**src/rtl/keypad_scanner.sv**
```systemverilog
// keypad_scanner: scans a 5x4 active-low matrix keypad one row at a time,
// synchronizes the column lines, and debounces whole-frame scan results
// before presenting a stable keycode/ready pair plus a one-cycle press strobe.
module keypad_scanner #(
    parameter int SCAN_DIV       = 50000,
    parameter int DEBOUNCE_SCANS = 4
) (
    input  logic       clk,
    input  logic       rst_n,
    input  logic [3:0] col_n,
    output logic [4:0] row_n,
    output logic [4:0] keycode,
    output logic       ready,
    output logic       press
);

    localparam int                DIV_W    = (SCAN_DIV > 1) ? $clog2(SCAN_DIV) : 1;
    localparam logic [DIV_W-1:0]  DIV_LAST = DIV_W'(SCAN_DIV - 1);
    localparam logic [3:0]        CNT_MAX  = 4'(DEBOUNCE_SCANS);

    // Column synchronizer
    logic [3:0]       col_meta_q, col_sync_q;
    // Row scan
    logic [2:0]       row_q, row_d;
    logic [DIV_W-1:0] div_q, div_d;
    logic [4:0]       row_n_q, row_n_d;
    // Per-frame hit accumulator
    logic             acc_hit_q, acc_hit_d;
    logic [4:0]       acc_code_q, acc_code_d;
    // Debounce candidate and stability counter
    logic             cand_hit_q, cand_hit_d;
    logic [4:0]       cand_code_q, cand_code_d;
    logic [3:0]       cnt_q, cnt_d;
    // Debounced outputs
    logic             ready_q, ready_d;
    logic [4:0]       keycode_q, keycode_d;
    logic             press_q, press_d;

    logic             sample_s, frame_end_s;
    logic             col_hit_s;
    logic [1:0]       col_idx_s;
    logic             res_hit_s;
    logic [4:0]       res_code_s;
    logic             res_equal_s;
    logic             accept_s;

    // Two-flop synchronizer on the asynchronous column inputs
    always_ff @(posedge clk or negedge rst_n) begin
        if (!rst_n) begin
            col_meta_q <= 4'b1111;
            col_sync_q <= 4'b1111;
        end else begin
            col_meta_q <= col_n;
            col_sync_q <= col_meta_q;
        end
    end

    // Lowest-indexed active column of the synchronized sample
    always_comb begin
        col_hit_s = 1'b1;
        col_idx_s = 2'd0;
        if (!col_sync_q[0]) begin
            col_idx_s = 2'd0;
        end else if (!col_sync_q[1]) begin
            col_idx_s = 2'd1;
        end else if (!col_sync_q[2]) begin
            col_idx_s = 2'd2;
        end else if (!col_sync_q[3]) begin
            col_idx_s = 2'd3;
        end else begin
            col_hit_s = 1'b0;
        end
    end

    // Dwell counter and row advance; row_n changes on the same edge the counter wraps
    always_comb begin
        sample_s    = (div_q == DIV_LAST);
        frame_end_s = sample_s && (row_q == 3'd4);
        div_d       = div_q + DIV_W'(1);
        row_d       = row_q;
        if (sample_s) begin
            div_d = {DIV_W{1'b0}};
            row_d = (row_q == 3'd4) ? 3'd0 : row_q + 3'd1;
        end else begin
            row_d = row_q;
        end
        row_n_d = ~(5'b00001 << row_d);
    end

    // Frame result: first hit of the frame wins, including the row-4 sample itself
    always_comb begin
        res_hit_s  = acc_hit_q | (sample_s & col_hit_s);
        res_code_s = acc_hit_q ? acc_code_q : {row_q, col_idx_s};
        acc_hit_d  = acc_hit_q;
        acc_code_d = acc_code_q;
        if (frame_end_s) begin
            acc_hit_d  = 1'b0;
            acc_code_d = 5'd0;
        end else if (sample_s && col_hit_s && !acc_hit_q) begin
            acc_hit_d  = 1'b1;
            acc_code_d = {row_q, col_idx_s};
        end else begin
            acc_hit_d  = acc_hit_q;
            acc_code_d = acc_code_q;
        end
    end

    // Debounce: count consecutive identical frame results; no-key results always match
    always_comb begin
        res_equal_s = (res_hit_s == cand_hit_q) && (!res_hit_s || (res_code_s == cand_code_q));
        cand_hit_d  = cand_hit_q;
        cand_code_d = cand_code_q;
        cnt_d       = cnt_q;
        if (frame_end_s) begin
            if (res_equal_s) begin
                cnt_d = (cnt_q >= CNT_MAX) ? CNT_MAX : cnt_q + 4'd1;
            end else begin
                cand_hit_d  = res_hit_s;
                cand_code_d = res_code_s;
                cnt_d       = 4'd1;
            end
        end else begin
            cnt_d = cnt_q;
        end
    end

    // Accept a stable candidate that differs from the debounced state
    always_comb begin
        accept_s  = (cnt_q == CNT_MAX) &&
                    ((cand_hit_q != ready_q) || (cand_hit_q && (cand_code_q != keycode_q)));
        ready_d   = ready_q;
        keycode_d = keycode_q;
        press_d   = 1'b0;
        if (accept_s) begin
            ready_d   = cand_hit_q;
            keycode_d = cand_hit_q ? cand_code_q : 5'd0;
            press_d   = cand_hit_q;
        end else begin
            press_d   = 1'b0;
        end
    end

    // State registers for scan, accumulator, debounce and outputs
    always_ff @(posedge clk or negedge rst_n) begin
        if (!rst_n) begin
            row_q       <= 3'd0;
            div_q       <= {DIV_W{1'b0}};
            row_n_q     <= 5'b11110;
            acc_hit_q   <= 1'b0;
            acc_code_q  <= 5'd0;
            cand_hit_q  <= 1'b0;
            cand_code_q <= 5'd0;
            cnt_q       <= 4'd0;
            ready_q     <= 1'b0;
            keycode_q   <= 5'd0;
            press_q     <= 1'b0;
        end else begin
            row_q       <= row_d;
            div_q       <= div_d;
            row_n_q     <= row_n_d;
            acc_hit_q   <= acc_hit_d;
            acc_code_q  <= acc_code_d;
            cand_hit_q  <= cand_hit_d;
            cand_code_q <= cand_code_d;
            cnt_q       <= cnt_d;
            ready_q     <= ready_d;
            keycode_q   <= keycode_d;
            press_q     <= press_d;
        end
    end

    assign row_n   = row_n_q;
    assign keycode = keycode_q;
    assign ready   = ready_q;
    assign press   = press_q;

endmodule

```
**config.mk**
```make
export PLATFORM = ihp-sg13g2
export DESIGN_NAME = keypad_scanner
export DESIGN_NICKNAME = d
export VERILOG_FILES = /design/src/rtl/keypad_scanner.sv
export SDC_FILE = /design/constraint.sdc
export NUM_CORES = 1
export LEC_CHECK = 0
export BUFFER_PORTS_ARGS = -buffer_cell sg13g2_buf_2
export CAP_MARGIN = 20
export CORE_ASPECT_RATIO = 0.9
export CORE_MARGIN = 20
export CORE_UTILIZATION = 50
export DETAILED_ROUTE_END_ITERATION = 12
export PLACE_DENSITY = 0.71
export SLEW_MARGIN = 20
export SYNTH_ARGS = -nofsm -noshare
export SYNTH_HDL_FRONTEND = slang
export SYNTH_SLANG_ARGS = --single-unit
```
**constraint.sdc**
```tcl
create_clock -name clk -period 1.9 [get_ports clk]
set_input_delay 0.19 -clock clk [delete_from_list [all_inputs] [get_ports clk]]
set_output_delay 0.19 -clock clk [all_outputs]
set_load 0.05 [all_outputs]
```
==> metrics.md <==
| Metric | Value |
|---|---|
| Max Used Layer | `Metal4` |
| Initial DRT Pass Iterations | `4` |
| Max Slew Vio Count | `0` |
| DRT iter0 DRCs | `65` |
| CTS root buf | `buf_4` |
| Final hold violation count | `0` |
| Power per cell area | `399.0 mW/mm^2` |
| Clock-pin slew on the worst setup and hold paths | `0.05 ns` |
| CTS max path bufs | `2` |
| Clk_skew | `0.008470 ns` |
| Achievable frequency | `630.9 MHz` |
| Clock sinks | `54` |
| Fraction of layout cells with a size suffix above 1 | `10.07%` |
| Largest net degree at the start of global routing | `9` |
| Storage element area | `0.002645 sq mm` |
| Post-synthesis sequential area ratio | `58.21%` |
| Setup Buffers After CTS | `0` |
| Total track usage | `4.768%` |
| Hold path depth | `2` |
| IO buf count | `17` |
| Synthesized net count | `248` |
| First-pass GRT wire length | `9900 um` |
| Reg power frac | `78.1%` |
| Crit path from | `div_q[1]` |
| H-tree depth | `3` |
| Yosys reg bits | `54` |
| # setup viols final | `0` |
| Overflow after GRT | `0` |
| Slowest-stage cell, CP | `nor2_1` |
| Rel. slew slack | `78.75%` |
| Num CTS Buffers | `9` |
| Metal4 wire length | `169 um` |
| DP Wirelength | `4578 um` |
| Fill count | `477` |
| Post-DRT Antenna Nets | `0` |
| Worst Reg2Reg Path Length in Cells | `6` |
| Row cnt | `23` |
| R2R Setup Slk | `0.32 ns` |
| Die ar. | `0.01833 sq mm` |
| Residual DRC | `0` |
| Metal2 Routed Length | `3064 um` |
| Core Area | `0.008722 sq mm` |
| Critical path fanouts, max | `6` |
| Max-fanout violation count | `0` |
| Hold worst-path end | `col_meta_q[2]` |
| Routed WL per cell | `21.40 um` |
| DR vias | `1,651` |
| Fin Setup TNS | `0 ns` |
| Min cycle time layout | `1.585 ns` |
| Power Internal | `1711 uW` |
| Worst skew pair latency | `0.24 ns` |
| # nets final | `284` |
| Simple-gate area share of the yosys netlist | `17.61%` |
| Cell Area, Synth | `0.004545 sq mm` |
| Xor/xnor share of the synthesized area | `7.665%` |
| Switching Fraction | `12.42%` |
| Routability cong. | `0.4866` |
| Via density | `5.939` |
| Die height | `130.5 um` |
| Crit path DAT | `1.70 ns` |
| Largest family of logic cells by synthesized area | `simple AND/OR/NAND/NOR gates` |
| Crit end category | `register` |
| Status | `completed` |
| Worst Tran Pin Value | `0.5328 ns` |
| Number of global-route vias before repair | `1,711` |
| RR Startpoint | `div_q[1]` |
| Reg2reg end | `row_n[2]` |
| Worst hold path class | `in -> reg` |
| # resized after CTS | `0` |
| Combinational Power Share | `1.4%` |
| Post-placement setup slack | `0.3396 ns` |
| Antenna cells | `0` |
| Worst Path Required | `2.01 ns` |
| Unrepaired setup endpoints after global routing | `false` |
| HP Start | `col_n[2]` |
| Clock Power Share | `20.5%` |
| I/O Pins | `18` |
| Post-route setup slack | `0.3150 ns` |
| Routed wire length | `5949 um` |
| Crit share post-route | `83.42%` |
| Hold-fix buffers, CTS | `0` |
| CTS tree | `done` |
| Netlist cell types | `25` |
| Kind of critical path | `reg -> reg` |
| Die width | `140.5 um` |
| Ys Warns | `1` |
| Post-synthesis compound-gate area fraction | `5.544%` |
| Tapcells | `0` |
| Net Sw Power | `242.7 uW` |
| MaxCap Viol Count | `0` |
| Metal3 WL post-DR | `2715 um` |
| Area growth, synth to finish | `7.745%` |
| CP Launch Type | `register` |
| Leak | `0.2582 uW` |
| Initial antenna violation count | `0` |
| Max stage delay on crit path | `0.32 ns` |
| Area of the multi-input gates | `0.001727 sq mm` |
| Critical-path cell list | `and4_1 -> nand4_1 -> nor2_1 -> nand2_1 -> o21ai_1 -> nor2b_1` |
| Synth Instances | `242` |
| Syn Area/Cell | `18.78 sq um` |
| Effective utilization at floorplan | `52.11%` |
| Max rail drop VDD | `4.269 mV` |
| Mux cell area share after synthesis | `7.186%` |
==> layout make-up <==
cell class                      instances  share of cell area [%]
Clock buffer                            9                   2.668
Clock inverter                          2                  0.2223
Inverter                               22                   2.445
Multi-Input combinational cell        159                   35.27
Sequential cell                        54                   54.02
Timing Repair Buffer                   32                   5.372
==> layout by cell type, fill, tap and decap left out <==
master,count
xor2_1,7
nor3_2,1
a22oi_1,6
o21ai_1,10
or2_1,4
buf_1,15
nor2b_1,10
nor3_1,8
or4_1,1
and2_1,7
inv_1,24
buf_2,17
nor2_1,27
a21oi_2,1
or3_1,1
nand3_1,7
a21oi_1,9
nand4_1,6
nor4_1,1
nand2b_1,7
buf_4,9
xnor2_1,17
mux2_1,18
and4_1,2
nand2_1,9
dfrbpq_1,54
==> cell families (layout without fill, tap and decap cells) <==
group           count (synthesis)  count (layout)
simple gates                   91              91
flops                          54              54
buf+inv                        29              65
compound gates                 26              26
xor+xnor                       24              24
mux                            18              18
==> Yosys cell counts <==
master     n  area share, %
or4_1      1           0.32
nand2b_1   7            1.4
a21oi_1    9            1.8
nand3_1    7            1.4
xor2_1     7            2.2
nor2_1    27            4.3
nor2b_1   10            2.0
dfrbpq_1  54             58
o21ai_1   10            2.0
a21oi_2    1           0.32
buf_2      1           0.20
or3_1      1           0.28
and4_1     2           0.64
nand2_1    9            1.4
xnor2_1   17            5.4
or2_1      4           0.80
mux2_1    18            7.2
a22oi_1    6            1.4
buf_1      6           0.96
and2_1     7            1.4
nand4_1    6            1.4
inv_1     22            2.6
nor3_2     1           0.36
nor3_1     8            1.6
nor4_1     1           0.24
==> critical path, delay by kind of cell, from the launching register on <==
kind,cells,cell delay [ns]
flip-flops,1,0.22
AND/OR/NAND/NOR,5,1.12
AO/OA/AOI/OAI,1,0.12
==> how the worst max path moves through the flow <==
stage / slack [ns] / end
after floorplan: 0.48 / cand_code_q[1]
after global placement: 0.38 / cand_code_q[1]
after detailed placement: 0.34 / row_n[2]
after CTS: 0.33 / row_n[2]
after global routing: 0.14 / row_n[2]
final: 0.32 / row_n[2]
==> power groups by stage <==
| stage | Clock, uW | Combinational (uW) | Sequential [uW] |
|---|---|---|---|
| after floorplan | 0 | 6.34 | 1550 |
| after global placement | 0 | 27.8 | 1550 |
| after detailed placement | 0 | 28.2 | 1550 |
| after CTS | 416 | 28.2 | 1530 |
| after global routing | 454 | 30.4 | 1520 |
| final | 400 | 27.3 | 1530 |
==> flip-flops by register name, summed over array words and instances (netlist names) <==
register	cells
row_n	5
div_q	16
col_meta_q	4
row_q	3
keycode	5
acc_hit_q	1
press	1
ready	1
cnt_q	3
cand_code_q	5
acc_code_q	5
cand_hit_q	1
col_sync_q	4
==> stage by stage <==
| step | cell area (sq um) | utilization [%] | total power [uW] | std cells | hold slack (ns) |
|---|---|---|---|---|---|
| after floorplan | 4545 | - | 1554 | 242 | 0.1836 |
| after global placement | 4756 | 54.52 | 1575 | 267 | 0.1839 |
| after detailed placement | 4756 | 54.52 | 1575 | 267 | 0.1842 |
| after CTS | 4897 | 56.15 | 1970 | 278 | 0.04988 |
| after global routing | 4897 | 56.15 | 2009 | 278 | 0.03321 |
| final | 4897 | 56.15 | 1954 | 278 | 0.06103 |
==> layer usage <==
layer,vias to the layer above,track usage [%]
Metal3,23,7.813
Metal1,921,-
Metal2,707,11.70
Metal5,-,0
Metal4,0,0
Power figures use the tool's default switching activity.
